$ cat src/rtl/cdb_arbiter.sv
// cdb_arbiter: round-robin arbiter that merges EU result ports onto one
// registered common data bus entry, with backpressure and flush squash.
module cdb_arbiter #(
    parameter int unsigned EU_N        = 4,
    parameter int unsigned XLEN        = 64,
    parameter int unsigned ROB_IDX_LEN = 6,
    parameter int unsigned EXCEPT_LEN  = 5
) (
    input  logic                          clk_i,
    input  logic                          rst_n_i,
    input  logic                          flush_i,
    input  logic [EU_N-1:0]               eu_valid_i,
    output logic [EU_N-1:0]               eu_ready_o,
    input  logic [EU_N*ROB_IDX_LEN-1:0]   eu_rob_idx_i,
    input  logic [EU_N*XLEN-1:0]          eu_value_i,
    input  logic [EU_N-1:0]               eu_except_raised_i,
    input  logic [EU_N*EXCEPT_LEN-1:0]    eu_except_code_i,
    output logic                          cdb_valid_o,
    input  logic                          cdb_ready_i,
    output logic [ROB_IDX_LEN-1:0]        cdb_rob_idx_o,
    output logic [XLEN-1:0]               cdb_value_o,
    output logic                          cdb_except_raised_o,
    output logic [EXCEPT_LEN-1:0]         cdb_except_code_o
);

    localparam int unsigned PTR_W = (EU_N > 1) ? $clog2(EU_N) : 1;

    typedef struct packed {
        logic [ROB_IDX_LEN-1:0] rob_idx;
        logic [XLEN-1:0]        value;
        logic                   except_raised;
        logic [EXCEPT_LEN-1:0]  except_code;
    } cdb_entry_t;

    logic [PTR_W-1:0] r_rr_ptr;
    logic             r_valid;
    cdb_entry_t       r_entry;

    logic             w_gnt_vld;
    logic [PTR_W-1:0] w_gnt_idx;
    logic [PTR_W-1:0] w_ptr_next;
    logic             w_load;
    logic             w_xfer;
    cdb_entry_t       w_sel;

    // Register can take a new entry when empty or being drained this cycle
    assign w_load = ~r_valid | cdb_ready_i;

    // Grant only when loadable, not flushing and out of reset
    assign w_xfer = w_gnt_vld & w_load & ~flush_i & rst_n_i;

    // Priority search starting at rr_ptr; lowest offset wins, so scan offsets high to low
    always_comb begin
        logic [PTR_W:0] v_idx;
        w_gnt_vld = 1'b0;
        w_gnt_idx = '0;
        v_idx     = '0;
        for (int k = int'(EU_N) - 1; k >= 0; k--) begin
            v_idx = {1'b0, r_rr_ptr} + (PTR_W+1)'(k);
            if (v_idx >= (PTR_W+1)'(EU_N)) begin
                v_idx = v_idx - (PTR_W+1)'(EU_N);
            end
            if (eu_valid_i[v_idx[PTR_W-1:0]]) begin
                w_gnt_vld = 1'b1;
                w_gnt_idx = v_idx[PTR_W-1:0];
            end
        end
    end

    // Pointer advances past the granted EU, wrapping for non-power-of-two EU_N
    assign w_ptr_next = (w_gnt_idx == PTR_W'(EU_N - 1)) ? '0 : w_gnt_idx + PTR_W'(1);

    // Payload mux and one-hot ready for the granted EU
    always_comb begin
        w_sel      = '0;
        eu_ready_o = '0;
        for (int i = 0; i < int'(EU_N); i++) begin
            if (w_gnt_idx == PTR_W'(i)) begin
                w_sel.rob_idx       = eu_rob_idx_i[i*ROB_IDX_LEN +: ROB_IDX_LEN];
                w_sel.value         = eu_value_i[i*XLEN +: XLEN];
                w_sel.except_raised = eu_except_raised_i[i];
                w_sel.except_code   = eu_except_code_i[i*EXCEPT_LEN +: EXCEPT_LEN];
                eu_ready_o[i]       = w_xfer;
            end
        end
    end

    // Output stage and round-robin pointer; flush squashes the entry and rewinds priority
    always_ff @(posedge clk_i or negedge rst_n_i) begin
        if (!rst_n_i) begin
            r_rr_ptr <= '0;
            r_valid  <= 1'b0;
            r_entry  <= '0;
        end else if (flush_i) begin
            r_rr_ptr <= '0;
            r_valid  <= 1'b0;
        end else if (w_xfer) begin
            r_rr_ptr <= w_ptr_next;
            r_valid  <= 1'b1;
            r_entry  <= w_sel;
        end else if (cdb_ready_i) begin
            r_valid  <= 1'b0;
        end
    end

    assign cdb_valid_o         = r_valid;
    assign cdb_rob_idx_o       = r_entry.rob_idx;
    assign cdb_value_o         = r_entry.value;
    assign cdb_except_raised_o = r_entry.except_raised;
    assign cdb_except_code_o   = r_entry.except_code;

endmodule

$ cat config.mk
export PLATFORM = ihp-sg13g2
export DESIGN_NAME = cdb_arbiter
export DESIGN_NICKNAME = d
export VERILOG_FILES = /design/src/rtl/cdb_arbiter.sv
export SDC_FILE = /design/constraint.sdc
export NUM_CORES = 1
export LEC_CHECK = 0
export ABC_AREA = 1
export BUFFER_PORTS_ARGS = -buffer_cell sg13g2_buf_4
export CAP_MARGIN = 5
export CORE_MARGIN = 18
export CORE_UTILIZATION = 51
export DETAILED_ROUTE_END_ITERATION = 6
export HOLD_SLACK_MARGIN = 0.05
export PLACE_DENSITY_LB_ADDON = 0.08
export SETUP_SLACK_MARGIN = 0.02
export SYNTH_ARGS = -nofsm -noshare
export SYNTH_HDL_FRONTEND = slang
export SYNTH_SLANG_ARGS = --single-unit
export TNS_END_PERCENT = 10
$ cat constraint.sdc
create_clock -name clk_i -period 2.41 [get_ports clk_i]
set_input_delay 0.241 -clock clk_i [delete_from_list [all_inputs] [get_ports clk_i]]
set_output_delay 0.241 -clock clk_i [all_outputs]
set_load 0.05 [all_outputs]
### Word level (Yosys, flattened, before mapping)

Index checks and enable logic that the tools add are counted.

| operators by class | value |
|---|---|
| bitwise gates (word level) | 6 |
| equal/unequal tests | 3 |
| order comparisons | 8 |
| muxes and demuxes | 34 |
| reductions and logical operators | 4 |
| $add $sub $neg | 8 |

Operators with widths:

| cell | number |
|---|---|
| two-way mux 76 bit | 4 |
| two-way mux 2 bit | 11 |
| two-way mux 1 bit | 15 |
| less-than comparator 2 x 3 -> 1 bit, second input constant | 4 |
| greater-or-equal comparator 3 bit, second input constant | 3 |
| binary-select mux 1 bit (select 2 bit) | 4 |
| subtractor 2 x 1 -> 2 bit, second input constant | 4 |
| adder 2 x 2 -> 3 bit, second input constant | 2 |
| == test 2 bit, second input constant | 2 |
| adder 2 x 1 -> 3 bit, second input constant | 1 |
| bitwise AND 1 bit | 3 |
| greater-or-equal comparator 2 x 3 -> 1 bit, second input constant | 1 |
| nonzero test 3 bit | 1 |
| adder 2 x 1 -> 2 bit, second input constant | 1 |
| == test 2 x 1 -> 1 bit, second input constant | 1 |
| zero test 2 bit | 1 |
| inverter 1 bit | 2 |
| AND reduction 2 bit | 1 |
| nonzero test 2 bit | 1 |
| OR 1 bit | 1 |

| word-level totals | value |
|---|---|
| bits in registers | 79 |
| input port bits | 312 |
| logic and storage cells | 69 |
| output and inout port bits | 81 |

### Depth between registers and ports, before layout

Gate-level depths: netlist of run 1.

| logic depth | value |
|---|---|
| word-level depth | 14 |
| gate-level depth with buffers | 18 |
| gate-level depth less buffers | 14 |

### Worst setup path after synthesis of run 1

No wires, ideal clock.

| timing path | value |
|---|---|
| path kind | reg-to-output |
| start | register r_rr_ptr[0] |
| end | output port eu_ready_o[1] |
| buffers on the path | 4 |
| slack | 744 ps |
| stages on the path, launching flop included | 12 |
| arrival | 1425 ps |
| path through | dfrbpq_1 > buf_16 > inv_8 > nor2_2 > nor2_1 > nor2_2 > nand2_1 > nand4_1 > buf_2 > buf_2 > buf_1 > nor3_1 |

| on the way | value |
|---|---|
| word-level cells in the longest chain between the ends | 13 |
| elaborated cells between the ends (all ways) | 36 |
| those cells by class | add/sub (7); order compare (4); eq/ne (1); mux (21); bitwise (3) |

RTL lines:

| item | RTL line | text |
|---|---|---|
| start, declared | 35 | `logic [PTR_W-1:0] r_rr_ptr;` |
| start signal, assigned | 98 | `r_rr_ptr <= w_ptr_next;` |
| adder 2 x 2 -> 3 bit | 59 | `v_idx = {1'b0, r_rr_ptr} + (PTR_W+1)'(k);` |
| greater-or-equal comparator 3 bit / subtractor 2 x 1 -> 2 bit (equally long branches) | 60, 61 |  |
| two-way mux 2 bit | 60 | `if (v_idx >= (PTR_W+1)'(EU_N)) begin` |
| binary-select mux 1 bit (select 2 bit) | 63 | `if (eu_valid_i[v_idx[PTR_W-1:0]]) begin` |
| two-way mux 1 bit (implied by the code) | 63 |  |
| two-way mux 1 bit (4 in a row) | 63 |  |
| bitwise AND 1 bit (3 in a row) | 50 | `assign w_xfer = w_gnt_vld & w_load & ~flush_i & rst_n_i;` |
| two-way mux 1 bit * | 78 | `if (w_gnt_idx == PTR_W'(i)) begin` |
| end, declared | 13 | `output logic [EU_N-1:0] eu_ready_o,` |

Mark *: on every way between the ends. The rest lies on a longest branch, timed or not. The select of a mux whose other input is x is not followed.

### Worst setup path in the final report of run 1

| timing path | value |
|---|---|
| start | register r_rr_ptr[0] |
| end | output port eu_ready_o[0] |

Same word-level chain as after synthesis.

==> results of run 1 <==
==> per-layer routing <==
metal,up-vias,GRT usage,part of all wire
Metal1,3716,-,-
Metal2,3275,0.376,0.53
Metal3,223,0.232,0.44
Metal4,5,0.00318,0.031
Metal5,-,0,0.00026
==> placed cells by master, fill, tap and decap left out, types with 16 or more instances in the layout <==
cell      instances
a21oi_1          45
a21oi_2          31
buf_1           105
buf_16           16
buf_4           393
dfrbpq_1         78
nand2_1          75
nand2_2          20
nand2b_1         78
nand3_1         231
nor2b_1         112
nor2b_2          40
==> registers in the layout, summed over array words and instances, names as in the netlist <==
register             flops
cdb_except_code_o        5
cdb_except_raised_o      1
cdb_rob_idx_o            6
cdb_valid_o              1
cdb_value_o             64
r_rr_ptr                 2
==> power groups by stage <==
stage               Sequential, mW  Clock (mW)  Combinational (mW)
floorplan                     3.80           0                3.55
global placement              2.85           0                5.96
detailed placement            2.86           0                6.05
CTS                           2.86        1.43                6.10
global route                  2.91        1.48                6.62
finish                        2.86        1.42                6.16
==> area by class of cell <==
class / count / area, µm²
Sequential cell: 79 / 3870
Clock buffer: 17 / 749
Inverter: 9 / 67.1
Multi-Input combinational cell: 661 / 6250
Fill cell: 901 / 3720
Clock inverter: 1 / 5.44
Timing Repair Buffer: 510 / 6580
==> cells by family after synthesis <==
kind of cell / after synthesis / share of synthesized area
simple gates: 578 / 0.474
compound gates: 81 / 0.0808
buf+inv: 80 / 0.0967
flops: 79 / 0.346
xor+xnor: 2 / 0.00259
==> cells in the mapped netlist <==
cell type,n
buf_4,7
nor2b_1,112
a22oi_1,1
nor2_2,10
xor2_1,1
inv_4,1
inv_8,1
buf_16,1
nor3_2,2
nor2_1,7
nand3_1,231
nand2_1,75
nand2b_1,78
buf_1,12
a21oi_2,31
nand4_1,1
nand2_2,20
a21oi_1,45
dfrbpq_1,79
nor3_1,2
o21ai_1,4
inv_1,7
buf_2,29
buf_8,22
xnor2_1,1
nor2b_2,40
==> repair_timing <==
action / in CTS / in global routing
setup buffers: 0 / 4
endpoints found under the setup margin: 0 / 4
resized for setup: 0 / 1
==> metrics by stage <==
stage | power (mW) | hold slack [ps]
finish | 10.4 | 114
global route | 11.0 | 103
CTS | 10.4 | 102
detailed placement | 8.91 | 318
global placement | 8.81 | 324
floorplan | 7.35 | 322
==> final timing paths <==
kind / startpoint / end / slack (ps) / cells past startpoint
setup / recovery: r_rr_ptr[0]$_DFFE_PN0P_ / eu_ready_o[0] / 260 / 11
hold / removal: flush_i / cdb_valid_o$_DFFE_PN0P_ / 110 / 2
max in group asynchronous: rst_n_i / cdb_value_o[58]$_DFFE_PN0P_ / 1250 / 5
min in group asynchronous: rst_n_i / cdb_value_o[21]$_DFFE_PN0P_ / 170 / 1
setup reg to reg: r_rr_ptr[0]$_DFFE_PN0P_ / cdb_value_o[42]$_DFFE_PN0P_ / 450 / 13
hold reg to reg: cdb_valid_o$_DFFE_PN0P_ / cdb_valid_o$_DFFE_PN0P_ / 320 / 2
==> flow_metrics.tcl, run 1 <==
set metrics [dict create \
    cp_slowest_cell "dfrbpq_2" \
    end_kind "output port" \
    min_period_ps 2150 \
    syn_area_um2 11200 \
    first_pass_iters 5 \
    drv_cap 0 \
    synth-seq-cells 79 \
    remaining_drc_errors 0 \
    htree_levels 4 \
    synth_top_cell_area_share 0.346 \
    antenna_found_initial 0 \
    crit_type "register to output port" \
    irDropWorstVdd_v 0.0181 \
    synth_area_leaders "dfrbpq_1, nand3_1, nor2b_1" \
    p_int_mw 5.98 \
    yosysTopAreaCell "dfrbpq_1" \
    crit_fanout 8 \
    port_buffers 392 \
    dpl.hpwl_um 32200 \
    tightest_slew_ps 328 \
    clk_pin_slew_worst_paths_ps 30 \
    cp_num_buf_inv 3 \
    power_switching_mw 4.45 \
    final_area_um2 17500 \
    maxSlewViolCount 0 \
    postSynthCellCount 820 \
    start_kind "register" \
    ys_seq_area_frac 0.346 \
    cts_tree "done" \
    clk_latency_ps 300 \
    wirelength_metal2_um 20100 \
    dr_wl_metal3_um 16900 \
    synthDistinctLibCells 26 \
    switching_share 0.427 \
    drt-wirelength-per-cell_um 29.9 \
    synth_warnings 1 \
    dr_wl_metal4_um 1170 \
    power_frac_comb 0.590 \
    finalWeightedCongestion 0.622 \
    ant_nets 0 \
    violations "max-fanout violations" \
    die_h_um 184 \
    cp_cell_sequence "xor2_1, nand2_2, nand2_2, nand2_2, nand3_1, nand2_1, nor2_2, buf_1, inv_1, nor2_1, buf_4" \
    clock_sinks 79 \
    fin_util 0.825 \
    numCtsBuffers 17 \
    dpl_worst_slack_ps 275 \
    required_ps 2170 \
    grt-ovfl-total 0 \
    slowest_delay_ps 270 \
    critPathTopFamily "simple AND/OR/NAND/NOR gates" \
    die-area_um2 33900 \
    drive_gt1_frac 0.413 \
    syn_nets 1132 \
    synth_area_per_cell_um2 13.7 \
    drv_fanout 1 \
    core_area_um2 21200 \
    antenna_cells 0 \
    grt_pass1_vias 7472 \
    seq_power_share 0.274 \
    skew_ps 4.63 \
    io_pins 393 \
    hold_buffers 0 \
    fin_crit_sh 0.891 \
    viasPerCell 5.65 \
    p_leak_nw 409 \
    cellPowerDensity_nw_per_um2 596 \
    finalSetupViolations 0 \
    dp.cells 1255 \
    setup_ws_ps 262 \
    tap_cells 0 \
    hold_path_class "input pin to register" \
    finalNetCount 1590 \
    clk_path_buf_depth 2 \
    cp_common_cell "nand2_2" \
    fmax_mhz 466 \
    rsz0062_at_grt "false" \
    vias 7219 \
    gr-usage-all-layers 0.149 \
    cts_root_buf "buf_8" \
    clkPwrFrac 0.136 \
    wl_um 38100 \
    rows 38 \
    initial_core_util 0.527 \
    grt_max_degree 17 \
    placed_area_um2 16700 \
    synthToLayoutAreaGrowth_pct 56.4 \
    status "finished, violations left" \
    hold_viol 0 \
    grt_pass1_wl_um 55700 \
    worstPathArrival_ps 1910 \
    die_w_um 184 \
    relSlewSlack 0.869 \
    fin_setup_tns_ps 0 \
    drt-initial-drc-count 611 \
    fin_cells 1277 \
]
(Power assumes the default switching activity.)
==> inputs of run 2 (changes only) <==
--- a/config.mk
+++ b/config.mk
@@ -8,7 +8,6 @@
 export ABC_AREA = 1
 export BUFFER_PORTS_ARGS = -buffer_cell sg13g2_buf_4
 export CAP_MARGIN = 5
-export CORE_MARGIN = 18
 export CORE_UTILIZATION = 51
 export DETAILED_ROUTE_END_ITERATION = 6
 export HOLD_SLACK_MARGIN = 0.05
==> flow_metrics.tcl, run 2 (synthesis gave the netlist of run 1 again) <==
set metrics [dict create \
    antenna_found_initial 0 \
    skew_ps 7.02 \
    final_area_um2 17500 \
    min_period_ps 2280 \
    most-common-layout-cells "buf_4, nand3_1, nor2b_1" \
    p_leak_nw 410 \
    largest_reg_flops 64 \
    r2r-end "cdb_value_o[33]$_DFFE_PN0P_" \
    relSlewSlack 0.843 \
    crit_end "eu_ready_o[2]" \
    htree_levels 4 \
    startpoint "r_rr_ptr[0]$_DFFE_PN0P_" \
    antenna_cells 0 \
    cts_resized 0 \
    ant_nets 0 \
    gr-usage-all-layers 0.149 \
    status "finished, violations left" \
    irDropWorstVdd_v 0.0129 \
    die_w_um 183 \
    dpl.hpwl_um 32500 \
    rows 38 \
    end_kind "output port" \
    remaining_drc_errors 0 \
    crit_type "register to output port" \
    drt-wirelength-per-cell_um 29.6 \
    hold_ws_ps 118 \
    required_ps 2170 \
    clk_pin_slew_worst_paths_ps 30 \
    grt_pass1_wl_um 55700 \
    worstPathArrival_ps 2040 \
    maxUsedRoutingLayer "Metal5" \
    hold_viol 0 \
    finalNetCount 1589 \
    dr_wl_metal4_um 1630 \
    rsz0062_at_grt "true" \
    port_buffers 392 \
    grt_pass1_vias 7501 \
    core_area_um2 21200 \
    path_depth 10 \
    die-area_um2 33600 \
    maxSlewViolCount 0 \
    initial_core_util 0.527 \
    layout_commonest_cell "buf_4" \
    clk_latency_ps 300 \
    grt-ovfl-total 0 \
    cts_root_buf "buf_8" \
    placed_area_um2 16800 \
    slowest_delay_ps 340 \
    r2r_cells 13 \
    violations "max-fanout violations" \
    vias 7149 \
    cp_num_buf_inv 5 \
    r2r_slack_ps 280 \
    tightest_slew_ps 395 \
    finalSetupViolations 0 \
    viasPerCell 5.60 \
    grt_max_degree 17 \
    first_pass_iters 5 \
    fin_setup_tns_ps 0 \
    numCtsBuffers 17 \
    drv_fanout 1 \
    hold_path_class "input pin to register" \
    regToRegStartpoint "r_rr_ptr[0]$_DFFE_PN0P_" \
    fin_crit_sh 0.944 \
    fmax_mhz 439 \
    finalWeightedCongestion 0.624 \
    cp_slowest_cell "dfrbpq_1" \
    cp_cell_sequence "inv_8, nor2_2, nor2_2, nand2b_1, o21ai_1, inv_4, buf_1, buf_1, nor3_1, buf_4" \
    wirelength_metal2_um 19600 \
    synthToLayoutAreaGrowth_pct 56.6 \
    crit_fanout 8 \
    cts_tree "done" \
    drive_gt1_frac 0.411 \
    tap_cells 0 \
    start_kind "register" \
    die_h_um 183 \
    nFillCells 891 \
    drt-initial-drc-count 485 \
    wl_um 37700 \
    drv_cap 0 \
    clk_path_buf_depth 2 \
    dr_wl_metal3_um 16500 \
    io_pins 393 \
    cellPowerDensity_nw_per_um2 596 \
    critPathTopFamily "buffers and inverters" \
    clock_sinks 79 \
]
-- run 2: area by class of cell --
type                       count  area, µm²  share of cell area
clock buffer                  17        749              0.0427
sequential                    79       3870               0.221
timing repair buffer         509       6600               0.377
multi-input combinational    661       6250               0.356
clock inverter                 1       5.44            0.000310
inverter                       9       67.1             0.00383
-- run 2: routing by layer --
layer | GRT usage | up-vias
Metal1 | - | 3714
Metal2 | 0.372 | 3181
Metal3 | 0.236 | 248
Metal4 | 0.00441 | 6
Metal5 | 0 | -
-- run 2: what timing repair did --
item                                    in CTS  in global routing
hold buffers                                 0                  0
setup buffers                                0                  2
endpoints found under the setup margin       0                  2
endpoints found under the hold margin        0                  0
-- run 2: how the worst min path moves through the flow --
stage,end,from,depth (start not counted)
4_1_cts,cdb_valid_o$_DFFE_PN0P_,flush_i,2
6_report,cdb_valid_o$_DFFE_PN0P_,flush_i,2
3_5_place_dp,cdb_valid_o$_DFFE_PN0P_,cdb_valid_o$_DFFE_PN0P_,2
2_1_floorplan,cdb_valid_o$_DFFE_PN0P_,flush_i,1
3_3_place_gp,cdb_valid_o$_DFFE_PN0P_,cdb_valid_o$_DFFE_PN0P_,2
5_1_grt,cdb_valid_o$_DFFE_PN0P_,flush_i,2
-- run 2: through the flow --
stage / util / setup slack [ps] / cells / power [mW]
after detailed placement: 0.790 / 334 / 1256 / 8.97
final: 0.826 / 134 / 1276 / 10.5
after CTS: 0.825 / 122 / 1274 / 10.4
after global routing: 0.826 / -22.3 / 1276 / 11.0
after global placement: 0.790 / 419 / 1256 / 8.85
after floorplan: - / 744 / 820 / 7.35
-- run 2: power by group --
group	switching [mW]	internal, mW
logic	3.78	2.40
registers	0.232	2.62
clock network	0.420	0.993
==> inputs of run 3 (changes only) <==
--- a/config.mk
+++ b/config.mk
@@ -5,10 +5,9 @@
 export SDC_FILE = /design/constraint.sdc
 export NUM_CORES = 1
 export LEC_CHECK = 0
-export ABC_AREA = 1
 export BUFFER_PORTS_ARGS = -buffer_cell sg13g2_buf_4
 export CAP_MARGIN = 5
-export CORE_UTILIZATION = 51
+export CORE_UTILIZATION = 49
 export DETAILED_ROUTE_END_ITERATION = 6
 export HOLD_SLACK_MARGIN = 0.05
 export PLACE_DENSITY_LB_ADDON = 0.08
==> flow_metrics.tcl, run 3 <==
set metrics [dict create \
    syn_area_um2 9560 \
    grt_max_degree 17 \
    fin_setup_tns_ps 0 \
    start_kind "register" \
    cellPowerDensity_nw_per_um2 339 \
    fin_crit_sh 0.713 \
    skew_ps 6.39 \
    synthToLayoutAreaGrowth_pct 65.9 \
    p_leak_nw 369 \
    largest_reg_flops 64 \
    yosysTopAreaCell "dfrbpq_1" \
    layout_commonest_cell "buf_4" \
    fmax_mhz 582 \
    numCtsBuffers 17 \
    drive_gt1_frac 0.382 \
    first_pass_iters 5 \
    clk_path_buf_depth 2 \
    most-common-layout-cells "buf_4, buf_1, inv_1" \
    min_period_ps 1720 \
    port_buffers 392 \
    finalNetCount 1416 \
    remaining_drc_errors 0 \
    maxSlewViolCount 0 \
    tightest_slew_ps 451 \
    violations "max-fanout violations" \
    post-synth-top-count-cell "inv_1" \
    synthDistinctLibCells 25 \
    synth_area_leaders "dfrbpq_1, a221oi_1, a22oi_1" \
    worstPathArrival_ps 1480 \
    syn_nets 959 \
    die_w_um 175 \
    wl_um 37500 \
    cts_tree "done" \
    antenna_cells 0 \
    ys_seq_area_frac 0.405 \
    dpl.hpwl_um 31400 \
    drv_fanout 1 \
    rows 36 \
    cts_root_buf "buf_8" \
    hold_viol 0 \
    viasPerCell 6.52 \
    status "finished, violations left" \
    core_area_um2 18900 \
    drt-initial-drc-count 622 \
    synth_area_per_cell_um2 14.8 \
    initial_core_util 0.505 \
    drv_cap 0 \
    rsz0062_at_grt "false" \
    synth_top_cell_area_share 0.405 \
    hold_ws_ps 119 \
    synth_warnings 1 \
    htree_levels 4 \
    synthFlopType "dfrbpq_1" \
    die_h_um 175 \
    vias 7191 \
    hold_buffers 0 \
    antenna_found_initial 0 \
    relSlewSlack 0.820 \
    finalSetupViolations 0 \
    tap_cells 0 \
    clk_latency_ps 290 \
    die-area_um2 30500 \
    clock_sinks 79 \
    required_ps 2170 \
    end_kind "output port" \
    yosys-top-cells-count "inv_1, a21oi_1, a221oi_1, dfrbpq_1, nand2_1" \
    synth-seq-cells 79 \
    irDropWorstVdd_v 0.00376 \
    grt-ovfl-total 0 \
    ant_nets 0 \
    drt-wirelength-per-cell_um 34.0 \
    clk_pin_slew_worst_paths_ps 30 \
    grt_pass1_vias 7018 \
    grt_pass1_wl_um 54700 \
    gr-usage-all-layers 0.162 \
    hold_path_class "input pin to register" \
    finalWeightedCongestion 0.629 \
    crit_type "register to output port" \
    cts_setup_buffers 0 \
    io_pins 393 \
    postSynthCellCount 647 \
    crit_fanout 7 \
    cts_resized 0 \
]
run 3: worst paths after layout:
check	from	end	slack, ps	depth (start not counted)
worst max-delay path	r_rr_ptr[1]$_DFFE_PN0P_	eu_ready_o[1]	690	6
worst min-delay path	flush_i	cdb_valid_o$_DFFE_PN0P_	120	2
worst max register to register	r_rr_ptr[1]$_DFFE_PN0P_	cdb_value_o[11]$_DFFE_PN0P_	720	7
worst min register to register	cdb_value_o[1]$_DFFE_PN0P_	cdb_value_o[1]$_DFFE_PN0P_	300	2
max in group asynchronous	rst_n_i	cdb_value_o[22]$_DFFE_PN0P_	1460	4
min in group asynchronous	rst_n_i	r_rr_ptr[1]$_DFFE_PN0P_	180	1
run 3: final cells by class:
class | count | area [µm²]
inverter | 82 | 461
sequential | 79 | 3870
clock inverter | 1 | 5.44
fill | 688 | 3080
multi-input combinational | 413 | 4190
timing repair buffer | 511 | 6580
clock buffer | 17 | 749
run 3: power by group:
group	internal, mW	switching, mW	total (mW)
Clock	0.993	0.442	1.43
Sequential	2.09	0.111	2.20
Combinational	0.724	1.02	1.74
run 3: worst max-delay path, stage by stage, from the launching register on:
cell      delay (ps)
dfrbpq_1         230
a21o_1           130
a221oi_1         220
buf_1            160
buf_1            150
nor2b_1          130
buf_4            160
run 3: per-stage QoR:
stage / util / total power, mW / cells / cell area, µm² / worst slack (ps)
after detailed placement: 0.797 / 3.93 / 1085 / 15100 / 682
after floorplan: - / 3.15 / 647 / 9560 / 964
after global routing: 0.837 / 5.55 / 1103 / 15900 / 551
final: 0.837 / 5.38 / 1103 / 15900 / 693
after global placement: 0.797 / 3.88 / 1085 / 15100 / 755
after CTS: 0.837 / 5.38 / 1103 / 15900 / 692
run 3: cell families after synthesis:
family	Yosys count	share of synthesized area
simple gates	172	0.149
buf+inv	155	0.157
compound gates	241	0.289
flops	79	0.405
run 3: routing by layer:
layer / share of wire / routed length (µm) / track usage
Metal5: 0.0017 / 62 / 0
Metal4: 0.078 / 2940 / 0.00534
Metal3: 0.44 / 16300 / 0.245
Metal2: 0.48 / 18200 / 0.420
